<file path="config.mk">
export PLATFORM = ihp-sg13g2
export DESIGN_NAME = serial_add_arbiter
export DESIGN_NICKNAME = d
export VERILOG_FILES = /design/src/rtl/serial_add_arbiter.sv
export SDC_FILE = /design/constraint.sdc
export NUM_CORES = 1
export LEC_CHECK = 0
export ABC_CLOCK_PERIOD_IN_PS = 3500
export BUFFER_PORTS_ARGS = -buffer_cell sg13g2_buf_2
export CAP_MARGIN = 25
export CORE_MARGIN = 20
export CORE_UTILIZATION = 57
export DETAILED_ROUTE_END_ITERATION = 10
export GPL_TIMING_DRIVEN = 0
export HOLD_SLACK_MARGIN = 0.03
export PLACE_DENSITY = 0.95
export SLEW_MARGIN = 0
export SYNTH_ARGS = -nofsm -noshare
export SYNTH_HDL_FRONTEND = slang
export SYNTH_SLANG_ARGS = --single-unit
</file>
<file path="constraint.sdc">
create_clock -name clk -period 3.5 [get_ports clk]
set_clock_uncertainty 0.2 [all_clocks]
set_input_delay 0.875 -clock clk [delete_from_list [all_inputs] [get_ports clk]]
set_output_delay 0.875 -clock clk [all_outputs]
set_load 0.05 [all_outputs]
</file>
<file path="src/rtl/serial_add_arbiter.sv">
// serial_add_arbiter
//   Two-requester round-robin front end feeding a bit-serial adder.
//   One operation is in flight at a time: IDLE grants and latches
//   operands, ADD produces one sum bit per cycle (LSB first), and DONE
//   holds the result until the consumer takes it.
//
// Ports
//   clk, rst_n              clock, asynchronous active-low reset
//   reqN_valid/a/b/ready    requester N (N = 0,1) operand handshake
//   res_valid/ready         result handshake
//   res_sum                 (a+b) mod 2^WIDTH
//   res_carry               bit WIDTH of a+b
//   res_id                  requester that owns the result
//   busy                    high whenever not IDLE
module serial_add_arbiter #(
  parameter int WIDTH = 8
) (
  input  logic             clk,
  input  logic             rst_n,
  input  logic             req0_valid,
  input  logic [WIDTH-1:0] req0_a,
  input  logic [WIDTH-1:0] req0_b,
  output logic             req0_ready,
  input  logic             req1_valid,
  input  logic [WIDTH-1:0] req1_a,
  input  logic [WIDTH-1:0] req1_b,
  output logic             req1_ready,
  output logic             res_valid,
  output logic [WIDTH-1:0] res_sum,
  output logic             res_carry,
  output logic             res_id,
  input  logic             res_ready,
  output logic             busy
);

  localparam int CW = $clog2(WIDTH);
  localparam logic [CW-1:0] LAST_BIT = CW'(WIDTH - 1);

  typedef enum logic [1:0] {IDLE, ADD, DONE} state_t;

  state_t           state_q, state_d;
  logic [WIDTH-1:0] a_q, a_d;
  logic [WIDTH-1:0] b_q, b_d;
  logic [WIDTH-1:0] sum_q, sum_d;
  logic             carry_q, carry_d;
  logic [CW-1:0]    cnt_q, cnt_d;
  logic             id_q, id_d;
  logic             last_id_q, last_id_d;

  logic grant0, grant1, accept, res_hs;
  logic bit_a, bit_b, h_sum, h_carry, s_bit, c_next;

  always_ff @(posedge clk or negedge rst_n) begin
    if (!rst_n) begin
      state_q   <= IDLE;
      a_q       <= '0;
      b_q       <= '0;
      sum_q     <= '0;
      carry_q   <= 1'b0;
      cnt_q     <= '0;
      id_q      <= 1'b0;
      last_id_q <= 1'b1;
    end else begin
      state_q   <= state_d;
      a_q       <= a_d;
      b_q       <= b_d;
      sum_q     <= sum_d;
      carry_q   <= carry_d;
      cnt_q     <= cnt_d;
      id_q      <= id_d;
      last_id_q <= last_id_d;
    end
  end

  always_comb begin
    // On a tie the requester that did not own the previous result wins.
    grant0 = req0_valid && (!req1_valid || last_id_q);
    grant1 = req1_valid && (!req0_valid || !last_id_q);

    // Ready is gated by rst_n so it drops the instant reset asserts,
    // even while a requester keeps its valid high.
    req0_ready = rst_n && (state_q == IDLE) && grant0;
    req1_ready = rst_n && (state_q == IDLE) && grant1;
    accept     = (req0_valid && req0_ready) || (req1_valid && req1_ready);

    res_valid = (state_q == DONE);
    res_hs    = res_valid && res_ready;
    res_sum   = sum_q;
    res_carry = carry_q;
    res_id    = id_q;
    busy      = (state_q != IDLE);

    // Shared 1-bit cell built from two half-adder stages.
    bit_a   = a_q[cnt_q];
    bit_b   = b_q[cnt_q];
    h_sum   = bit_a ^ bit_b;
    h_carry = bit_a & bit_b;
    s_bit   = h_sum ^ carry_q;
    c_next  = h_carry | (h_sum & carry_q);
  end

  always_comb begin
    state_d   = state_q;
    a_d       = a_q;
    b_d       = b_q;
    sum_d     = sum_q;
    carry_d   = carry_q;
    cnt_d     = cnt_q;
    id_d      = id_q;
    last_id_d = last_id_q;

    unique case (state_q)
      IDLE: begin
        if (accept) begin
          a_d     = grant0 ? req0_a : req1_a;
          b_d     = grant0 ? req0_b : req1_b;
          id_d    = grant1;
          carry_d = 1'b0;
          cnt_d   = '0;
          sum_d   = '0;
          state_d = ADD;
        end
      end
      ADD: begin
        sum_d[cnt_q] = s_bit;
        carry_d      = c_next;
        if (cnt_q == LAST_BIT) begin
          cnt_d   = '0;
          state_d = DONE;
        end else begin
          cnt_d = cnt_q + CW'(1);
        end
      end
      DONE: begin
        if (res_hs) begin
          last_id_d = id_q;
          state_d   = IDLE;
        end
      end
      default: state_d = IDLE;
    endcase
  end

endmodule

</file>
# Word-level counts from Yosys, hierarchy flattened
# Index checks and enable logic that the tools add are counted.
# op_classes
add_sub_neg	1
order_cmp	2
eq_ne	6
n_mux	20
n_bitwise	5
n_reduce_logical	22
# ops
op	n
two-way mux 8 bit	3
case mux 8 bit (2 select lines)	1
logical AND 1 bit	9
bitwise mux 8 bit	1
binary-select mux 1 bit (select 3 bit)	2
two-way mux 2 bit	3
two-way mux 3 bit	2
case mux 2 bit (3 select lines)	1
case mux 3 bit (2 select lines)	1
AND reduction 2 bit	3
less-than comparator 3 x 4 -> 1 bit, second input constant	1
two-way mux 1 bit	4
inequality test 2 bit, second input constant	2
nonzero test 2 bit	2
adder 3 x 1 -> 3 bit, second input constant	1
demux 1 bit (select 3 bit)	1
== test 3 bit, second input constant	1
greater-or-equal comparator 3 x 1 -> 1 bit, second input constant	1
zero test 1 bit	3
logical OR 1 bit	3
AND reduction 3 bit	1
AND 1 bit	2
== test 2 x 1 -> 1 bit, second input constant	1
== test 2 bit, second input constant	1
5 further kinds	6
# word_totals
regBits	32
in_bits	37
elab_cells	64

# Logic depth before layout (Yosys ltp)
# Gate-level depths: netlist (run 1).
# depth
ltp_word	8
mapped_depth	7
depth_no_buf	5

# Least setup slack after synthesis (run 1)
# Ideal clock, no wire load.
# synth_path
path_kind	input to output
startpoint	input req0_valid
endpoint	output req0_ready
arrival_time_ns	1.469
required_ns	2.425
path_slack_ns	0.956
stages	4
cell_sequence	inv_1 > a21oi_1 > buf_1 > and2_1
# synth_via
elab_chain_cells	2
# synth_rtl
element	line_no	source
start, declared	20	input logic req0_valid,
logical AND 1 bit	77	grant0 = req0_valid && (!req1_valid || last_id_q);
logical AND 1 bit	82	req0_ready = rst_n && (state_q == IDLE) && grant0;
end, declared	23	output logic req0_ready,
# Every way passes these cells.

# Final worst setup path (run 1)
# layout_path
startpoint	input rst_n
endpoint	output req1_ready
# layout_via
elab_chain_cells	2
# layout_rtl
element	line_no	source
start, declared	19	input logic rst_n,
logical AND 1 bit (2 in series)	83	req1_ready = rst_n && (state_q == IDLE) && grant1;
end, declared	27	output logic req1_ready,
# Every way passes these cells.

==> results.cfg, run 1 <==
[worst_setup_path]
end_kind = output pin
path_max_fanout = 8
cp.required_ps = 2420
cp-start-kind = primary input
path_class = primary input to output pin
worstPathArrival_ps = 1810

[sta]
fin_crit_sh_pct = 82.3
rsz0062_at_grt = no
slew_violations = 0
drv_fanout = 0
clock.fmax_mhz = 347
period_minus_slack_ps = 2880
hold_violations = 0
relSlewSlack_pct = 86.1
setup_viol = 0
tns_ps = 0
worst_pin_slew_ps = 349
hold_slack_ps = 86.5

[die]
chipHeight_um = 114
pin_count = 51
coreArea_um2 = 5000
die_w_um = 114
dieArea_um2 = 13000
start_util_pct = 62.5
tapCellCount = 0
rows = 18

[clock_tree]
cts.sinks = 32
insertion_delay_ps = 220
numCtsBuffers = 9
cts_setup_buffers = 0
ctsResizeCount = 0
tritoncts = done
htree_levels = 3
cts_hold_buf = 0
ctsRootBufferMaster = buf_4
path_clk_slew_ps = 40
cts_buffer_depth = 2

[global_route]
antenna_found_initial = 0
grt_pass1_wl_um = 10900
grt_usage_pct = 7.97
first_global_vias = 1606
grt_max_degree = 9
grt_overflow = 0

[place]
gp_congestion = 0.548
port_buffers = 50
dp_hpwl_um = 5700

[logic_synthesis]
yosys_warnings = 1
synth_cells = 196
synthXorXnorAreaFrac_pct = 0.930
syn-num-nets = 233
synthesis.area_um2 = 3120
synth.area.mux_share_pct = 6.57
synthFlopType = dfrbpq_1
synth_top_area_share_pct = 50.2
synth.area.top_cells = dfrbpq_1 (50%), o21ai_1 (8.7%), a21oi_1 (6.4%), nor2b_1 (6.1%), nand2_1 (6.0%)
synth_compound_area_share_pct = 16.3
ys_ff_latch = 32
synthSimpleGateAreaFrac_pct = 21.1
avgSynthCellArea_um2 = 15.9
synth_comb_area_leader = simple AND/OR/NAND/NOR gates
ys_seq_area_share_pct = 50.2
synth_top_area_cell = dfrbpq_1
synth_cell_types = 20

[detailed_routing]
drtIter0Drc = 149
drtPass1Iterations = 4
vias = 1624
route.detailed.drc = 0
antenna_left = 0
vias_per_cell = 5.99
post_drt_wl_per_cell_um = 26.1
routed_wl_um = 7070

[final_layout]
final_net_count = 310
drive_above_1_share_pct = 22.9
fin_util_pct = 76.5
fillCellCount = 227
area_growth_pct = 22.4
antennaDiodeCount = 0

[power]
power_density_nw_per_um2 = 391
p_total_mw = 1.49
power_leakage_nw = 98.2
ir_drop_mv = 3.57

[worst_hold_path]
hold_class = register to register

[flow_run]
drv_cap = 0

[status]
outcome = completed
==> power breakdown <==
group / internal [mW] / switching, mW
sequential: 0.695 / 0.0552
clock: 0.0938 / 0.0803
combinational: 0.226 / 0.344
total: 1.01 / 0.479
==> critical path, cell delays in order <==
cell and delay, ps:
buf_2 70, buf_1 150, buf_1 220, inv_1 60
nor2_1 90, nand2_1 90, a21oi_1 80, buf_2 160
==> cell usage after synthesis (2+ instances only) <==
cell	n
xnor2_1	2
dfrbpq_1	32
nor2b_1	21
buf_2	2
nand2_1	26
o21ai_1	30
nand2b_1	2
buf_1	10
a21oi_1	22
inv_1	7
nor2_1	6
a21o_1	2
or2_1	6
mux4_1	3
mux2_1	5
nand3_1	16
==> logic make-up after synthesis <==
logic type	count (synthesis)
xor gates and xnor gates	2
DFF	32
and+or+nand+nor	79
muxes	8
AOI/OAI and AO/OA	55
buffers and inverters	20
==> metrics by stage <==
| stage | instances | cell area (um2) | setup WS [ps] |
|---|---|---|---|
| 4_1_cts | 271 | 3820 | 613 |
| 5_1_grt | 271 | 3820 | 524 |
| 3_5_place_dp | 262 | 3690 | 612 |
| 3_3_place_gp | 246 | 3570 | 703 |
| 2_1_floorplan | 196 | 3120 | 956 |
| 6_report | 271 | 3820 | 619 |
==> cells in the final DEF (no fill, tap or decap) <==
| cell type | Yosys | final |
|---|---|---|
| nor3_1 | 1 | 1 |
| a21o_1 | 2 | 2 |
| mux2_1 | 5 | 5 |
| nand3_1 | 16 | 16 |
| o21ai_1 | 30 | 30 |
| nand2b_1 | 2 | 2 |
| buf_2 | 2 | 52 |
| buf_4 | 0 | 9 |
| mux4_1 | 3 | 3 |
| a22oi_1 | 1 | 1 |
| xnor2_1 | 2 | 2 |
| or2_1 | 6 | 6 |
| nor2_1 | 6 | 6 |
| and2_1 | 1 | 1 |
| a21oi_1 | 22 | 22 |
| buf_8 | 1 | 1 |
| buf_1 | 10 | 26 |
| dfrbpq_1 | 32 | 32 |
| nor2b_1 | 21 | 21 |
| nand2_1 | 26 | 26 |
| inv_1 | 7 | 7 |
==> cell type report <==
class	instances	area [um2]	share of cell area, %
plain buffers	13	114	2.99
clock buffers	9	131	3.42
inverters	7	38.1	0.997
multi-input cells	144	1400	36.7
flip-flops and latches	32	1570	41.0
repair buffers	66	570	14.9
==> state kept, by name, indices dropped and copies added (netlist names) <==
name	flops
res_sum	8
res_id	1
state_q	2
b_q	8
a_q	8
last_id_q	1
cnt_q	3
res_carry	1
==> metal layers <==
metal   global-route usage, %  wire [um]  vias up  part of all wire [%]
Metal2                   21.8       3630      692                    51
Metal4                  0.754        577        0                   8.2
Metal3                   10.9       2870       87                    41
Metal1                      -          -      845                     -
Metal5                      0          0        -                     0
==> final timing paths <==
path,from,endpoint,slack [ps],cells after the start
worst max register to register,cnt_q[2],res_sum[1],1810,6
worst min register to register,b_q[6],b_q[6],90,2
worst max-delay path,rst_n,req1_ready,620,8
max in group asynchronous,rst_n,a_q[2],1990,3
min in group asynchronous,rst_n,a_q[7],820,2
worst min-delay path,b_q[6],b_q[6],90,2
No activity file was read; power rests on OpenSTA's default activity.
==> run 2: changes to the inputs <==
--- a/config.mk
+++ b/config.mk
@@ -5,15 +5,15 @@
 export SDC_FILE = /design/constraint.sdc
 export NUM_CORES = 1
 export LEC_CHECK = 0
-export ABC_CLOCK_PERIOD_IN_PS = 3500
+export ABC_CLOCK_PERIOD_IN_PS = 2380
 export BUFFER_PORTS_ARGS = -buffer_cell sg13g2_buf_2
 export CAP_MARGIN = 25
 export CORE_MARGIN = 20
-export CORE_UTILIZATION = 57
+export CORE_UTILIZATION = 48
 export DETAILED_ROUTE_END_ITERATION = 10
 export GPL_TIMING_DRIVEN = 0
 export HOLD_SLACK_MARGIN = 0.03
-export PLACE_DENSITY = 0.95
+export PLACE_DENSITY = 0.87
 export SLEW_MARGIN = 0
 export SYNTH_ARGS = -nofsm -noshare
 export SYNTH_HDL_FRONTEND = slang
==> constraint.sdc (replaced) <==
create_clock -name clk -period 2.38 [get_ports clk]
set_clock_uncertainty 0.2 [all_clocks]
set_input_delay 0.595 -clock clk [delete_from_list [all_inputs] [get_ports clk]]
set_output_delay 0.595 -clock clk [all_outputs]
set_load 0.05 [all_outputs]
==> results.cfg, run 2 (same netlist as run 1, synthesis figures left out) <==
[place]
dp_hpwl_um = 5200
dpl_worst_slack_ps = -167
placed_area_um2 = 3700
port_buffers = 50
dp.cells = 263
gp_congestion = 0.541

[sta]
hold_slack_ps = 88.0
worst_slack_ps = 89.1
relSlewSlack_pct = 85.5
drv_fanout = 0
setup_viol = 0
rsz0062_at_grt = no
worst_pin_slew_ps = 363
clock.fmax_mhz = 437
period_minus_slack_ps = 2290
fin_crit_sh_pct = 96.3
hold_violations = 0
slew_violations = 0
tns_ps = 0

[detailed_routing]
vias_per_cell = 5.83
drtIter0Drc = 78
route.detailed.drc = 0
drtPass1Iterations = 4
post_drt_wl_per_cell_um = 23.7
vias = 1587
routed_wl_um = 6440
antenna_left = 0

[final_layout]
drive_above_1_share_pct = 23.9
area_growth_pct = 23.8
final_net_count = 311
fin_util_pct = 63.7
stdcell_count = 272
final_common_cell = buf_2
final_cell_mix = buf_2 (51), dfrbpq_1 (32), o21ai_1 (30), nand2_1 (26), buf_1 (25)
final_area_um2 = 3860
antennaDiodeCount = 0
fillCellCount = 329

[global_route]
first_global_vias = 1667
grt_pass1_wl_um = 10200
grt_overflow = 0
antenna_found_initial = 0
grt_usage_pct = 6.56
grt_max_degree = 9

[worst_setup_path]
cp.required_ps = 1580
crit_top_cell = buf_4
path_max_fanout = 8
cp_slowest_cell = buf_4
cp-start-kind = primary input
path_cells = buf_2, buf_1, buf_8, buf_4, inv_1, nor2_1, nand2_1, a21oi_1, buf_4
end_kind = output pin
path_class = primary input to output pin
critPathMaxStageDelay_ps = 150
worstPathArrival_ps = 1500

[clock_tree]
cts_buffer_depth = 2
cts_setup_buffers = 0
ctsRootBufferMaster = buf_4
htree_levels = 3
cts.sinks = 32
insertion_delay_ps = 220
path_clk_slew_ps = 30
numCtsBuffers = 9
tritoncts = done
cts_hold_buf = 0

[power]
clkPwrFrac_pct = 11.8
p_int_mw = 1.50
sequentialPowerShare_pct = 50.4
ir_drop_mv = 4.34
power_density_nw_per_um2 = 563
p_comb_share_pct = 37.7
switching_share_pct = 31.2
power_leakage_nw = 157
p_total_mw = 2.17
p_sw_mw = 0.679

[die]
coreArea_um2 = 6060
dieArea_um2 = 14600
chipHeight_um = 121
tapCellCount = 0
start_util_pct = 51.5
pin_count = 51
die_w_um = 121
rows = 20

[worst_hold_path]
hold_class = register to register

[status]
outcome = completed

[flow_run]
drv_cap = 0
==> run 2: final timing paths <==
check                         start          to  slack (ps)  cells after the start
min in group asynchronous     rst_n  state_q[1]         500                      2
setup reg to reg           cnt_q[1]  res_sum[3]         730                      6
max in group asynchronous     rst_n      a_q[4]         970                      4
hold reg to reg              b_q[4]      b_q[4]          90                      2
hold / removal               b_q[4]      b_q[4]          90                      2
setup / recovery              rst_n  req1_ready          90                      9
==> run 2: critical path: cells and delay by family <==
family / cells / cell delay, ps
simple gates: 2 / 170
buf+inv: 6 / 630
compound gates: 1 / 90
==> run 2: layer usage <==
layer   vias to the layer above  part of all wire [%]  wire (um)  GRT usage (%)
Metal1                      852                     -          -              -
Metal2                      707                    51       3280           16.2
Metal3                       28                    46       3000           10.6
Metal4                        0                   2.5        164         0.0995
Metal5                        -                     0          0              0
==> run 2: power groups by stage <==
stage                     Combinational, mW  Clock, mW  Sequential, mW
final                                 0.821      0.257            1.10
after global routing                  0.897      0.285            1.11
after CTS                             0.821      0.263            1.10
after detailed placement              0.818          0            1.11
after global placement                0.761          0            1.10
after floorplan                       0.534          0            1.15
==> run 2: layout make-up <==
class,count,area [um2],area share (%)
buffer,13,114,2.96
clock buffer,9,131,3.38
inverter,7,38.1,0.986
multi-input combinational,144,1410,36.4
sequential,32,1570,40.6
timing repair buffer,67,606,15.7
==> run 2: what timing repair did <==
| item | 4_1_cts | 5_1_grt |
|---|---|---|
| resized for setup | 3 | 4 |
| pin swaps | 0 | 0 |
| endpoints found under the setup margin | 2 | 2 |
==> run 3: changes to the inputs <==
--- a/config.mk
+++ b/config.mk
@@ -5,15 +5,16 @@
 export SDC_FILE = /design/constraint.sdc
 export NUM_CORES = 1
 export LEC_CHECK = 0
+export ABC_AREA = 1
 export ABC_CLOCK_PERIOD_IN_PS = 2380
 export BUFFER_PORTS_ARGS = -buffer_cell sg13g2_buf_2
 export CAP_MARGIN = 25
 export CORE_MARGIN = 20
-export CORE_UTILIZATION = 48
+export CORE_UTILIZATION = 49
 export DETAILED_ROUTE_END_ITERATION = 10
 export GPL_TIMING_DRIVEN = 0
 export HOLD_SLACK_MARGIN = 0.03
-export PLACE_DENSITY = 0.87
+export PLACE_DENSITY = 0.78
 export SLEW_MARGIN = 0
 export SYNTH_ARGS = -nofsm -noshare
 export SYNTH_HDL_FRONTEND = slang
==> results.cfg, run 3 <==
[clock_tree]
tritoncts = done
insertion_delay_ps = 220
cts_hold_buf = 0
cts_buffer_depth = 2
numCtsBuffers = 9
path_clk_slew_ps = 30
ctsRootBufferMaster = buf_4
cts.sinks = 32
htree_levels = 3

[detailed_routing]
vias = 1752
drtPass1Iterations = 4
post_drt_wl_per_cell_um = 21.7
antenna_left = 0
wl_metal4_um = 168
vias_per_cell = 5.49
wl_metal2_um = 3710
route.detailed.drc = 0
drtIter0Drc = 99
wl_metal3_um = 3030
routed_wl_um = 6910

[status]
outcome = completed

[worst_setup_path]
cp-start-kind = primary input
cp_num_buf_inv = 6
end_kind = output pin
path_cells = buf_2, buf_8, buf_4, nor2b_2, nand3_1, buf_2, inv_2, buf_2
path_max_fanout = 8
critPathMaxStageDelay_ps = 150
cp_slowest_cell = buf_2
cp.required_ps = 1580
cp_top_family = buffers and inverters
path_class = primary input to output pin
worstPathArrival_ps = 1470
crit_top_cell = buf_2

[final_layout]
final_net_count = 358
drive_above_1_share_pct = 24.8
multi_input_area_um2 = 1580
final_common_cell = buf_2
ff_latch_area_um2 = 1570
fillCellCount = 352
final_cell_mix = buf_2 (52), nand2_1 (50), o21ai_1 (33), dfrbpq_1 (32), nor2_1 (26)
area_growth_pct = 21.8
antennaDiodeCount = 0

[logic_synthesis]
synthesis.area_um2 = 3360
synth_top_area_cell = dfrbpq_1
yosys_warnings = 1
ys_ff_latch = 32
synth_top_area_share_pct = 46.7
syn-num-nets = 280
avgSynthCellArea_um2 = 13.8
synthFlopType = dfrbpq_1
post-synth-top-count-cell = nand2_1
yosys-top-cells-count = nand2_1 (50), o21ai_1 (33), dfrbpq_1 (32)
ys_seq_area_share_pct = 46.7
synth.area.top_cells = dfrbpq_1 (47%), nand2_1 (11%), o21ai_1 (8.9%), nor2_1 (5.6%), nand3_1 (5.1%)
synth_cells = 243
synth_cell_types = 23

[global_route]
grt_usage_pct = 6.58
first_global_vias = 1828
grt_overflow = 0
grt_pass1_wl_um = 11100
grt_max_degree = 9
antenna_found_initial = 0

[sta]
clock.fmax_mhz = 442
drv_fanout = 0
hold_violations = 0
worst_pin_slew_ps = 223
slew_violations = 0
fin_crit_sh_pct = 95.0
setup_viol = 0
tns_ps = 0
period_minus_slack_ps = 2260
relSlewSlack_pct = 91.1
rsz0062_at_grt = no
worst_slack_ps = 119

[die]
coreArea_um2 = 6550
dieArea_um2 = 15100
tapCellCount = 0
start_util_pct = 51.2
chipHeight_um = 123
die_w_um = 123
pin_count = 51
rows = 21

[power]
p_total_mw = 2.36
power_leakage_nw = 177
power_density_nw_per_um2 = 578
ir_drop_mv = 5.85

[place]
dpl_worst_slack_ps = -340
gp_congestion = 0.540
dp_hpwl_um = 5650
port_buffers = 50

[flow_run]
drv_cap = 0

[worst_hold_path]
hold_class = register to register
## run 3: cell count changes after synthesis, moves of 7 or more
cell and delta:
nand2b_1 +14, a21oi_1 -12, nor2_1 +20, nand2_1 +24, nor2b_1 -11, inv_1 +7
## run 3: worst register-to-register path: stages (launching register included)
cell      delay [ps]
dfrbpq_1         200
inv_4             40
buf_1            180
nand2_2           90
nor2b_2           80
nand3_1           80
buf_2            120
inv_2             50
nor2_2            60
buf_1            160
buf_1            130
buf_1            150
o21ai_1          140
## run 3: what timing repair did
item                                   4_1_cts  5_1_grt
endpoints found under the hold margin        0        0
setup buffers                                0        0
resized for setup                            5        0
setup endpoints to repair                   15        0
## run 3: logic make-up (layout without fill, tap and decap cells)
logic type             Yosys count  in the layout  synth area share [%]
DFF                             32             32                  46.7
AOI/OAI and AO/OA               52             52                  15.3
and+or+nand+nor                130            130                  31.6
buffers and inverters           29            105                  6.38
## run 3: worst paths after layout
| path | startpoint | to | slack [ps] | depth (start not counted) |
|---|---|---|---|---|
| setup reg to reg | state_q[0] | a_q[0] | 580 | 12 |
| setup / recovery | rst_n | req1_ready | 120 | 8 |
| hold reg to reg | res_sum[2] | res_sum[2] | 90 | 2 |
| min in group asynchronous | rst_n | cnt_q[2] | 500 | 2 |
| hold / removal | res_sum[2] | res_sum[2] | 90 | 2 |
| max in group asynchronous | rst_n | b_q[1] | 1290 | 2 |
## run 3: per-layer routing
metal / share of wire, % / vias up / GRT usage [%]
Metal5: 0 / - / 0
Metal4: 2.4 / 0 / 0.155
Metal3: 44 / 27 / 10.3
Metal2: 54 / 748 / 16.7
Metal1: - / 977 / -
## run 3: final cells by class
type | count | area share, %
Timing Repair Buffer | 67 | 14.7
Buffer | 11 | 2.57
Inverter | 18 | 2.66
Multi-Input combinational cell | 182 | 38.6
Clock buffer | 9 | 3.19
Sequential cell | 32 | 38.3
## run 3: power by group
group          internal, mW  switching, mW
logic                 0.335          0.645
registers              1.06         0.0742
clock network         0.138          0.115
## run 3: stage by stage
| stage | cell area (um2) | util [%] | hold WS, ps | std cells |
|---|---|---|---|---|
| floorplan | 3360 | - | 67.7 | 243 |
| global placement | 3810 | 58.2 | 79.9 | 293 |
| detailed placement | 3940 | 60.2 | 82.8 | 311 |
| CTS | 4090 | 62.4 | 94.0 | 319 |
| global route | 4090 | 62.4 | 108 | 319 |
| finish | 4090 | 62.4 | 89.5 | 319 |
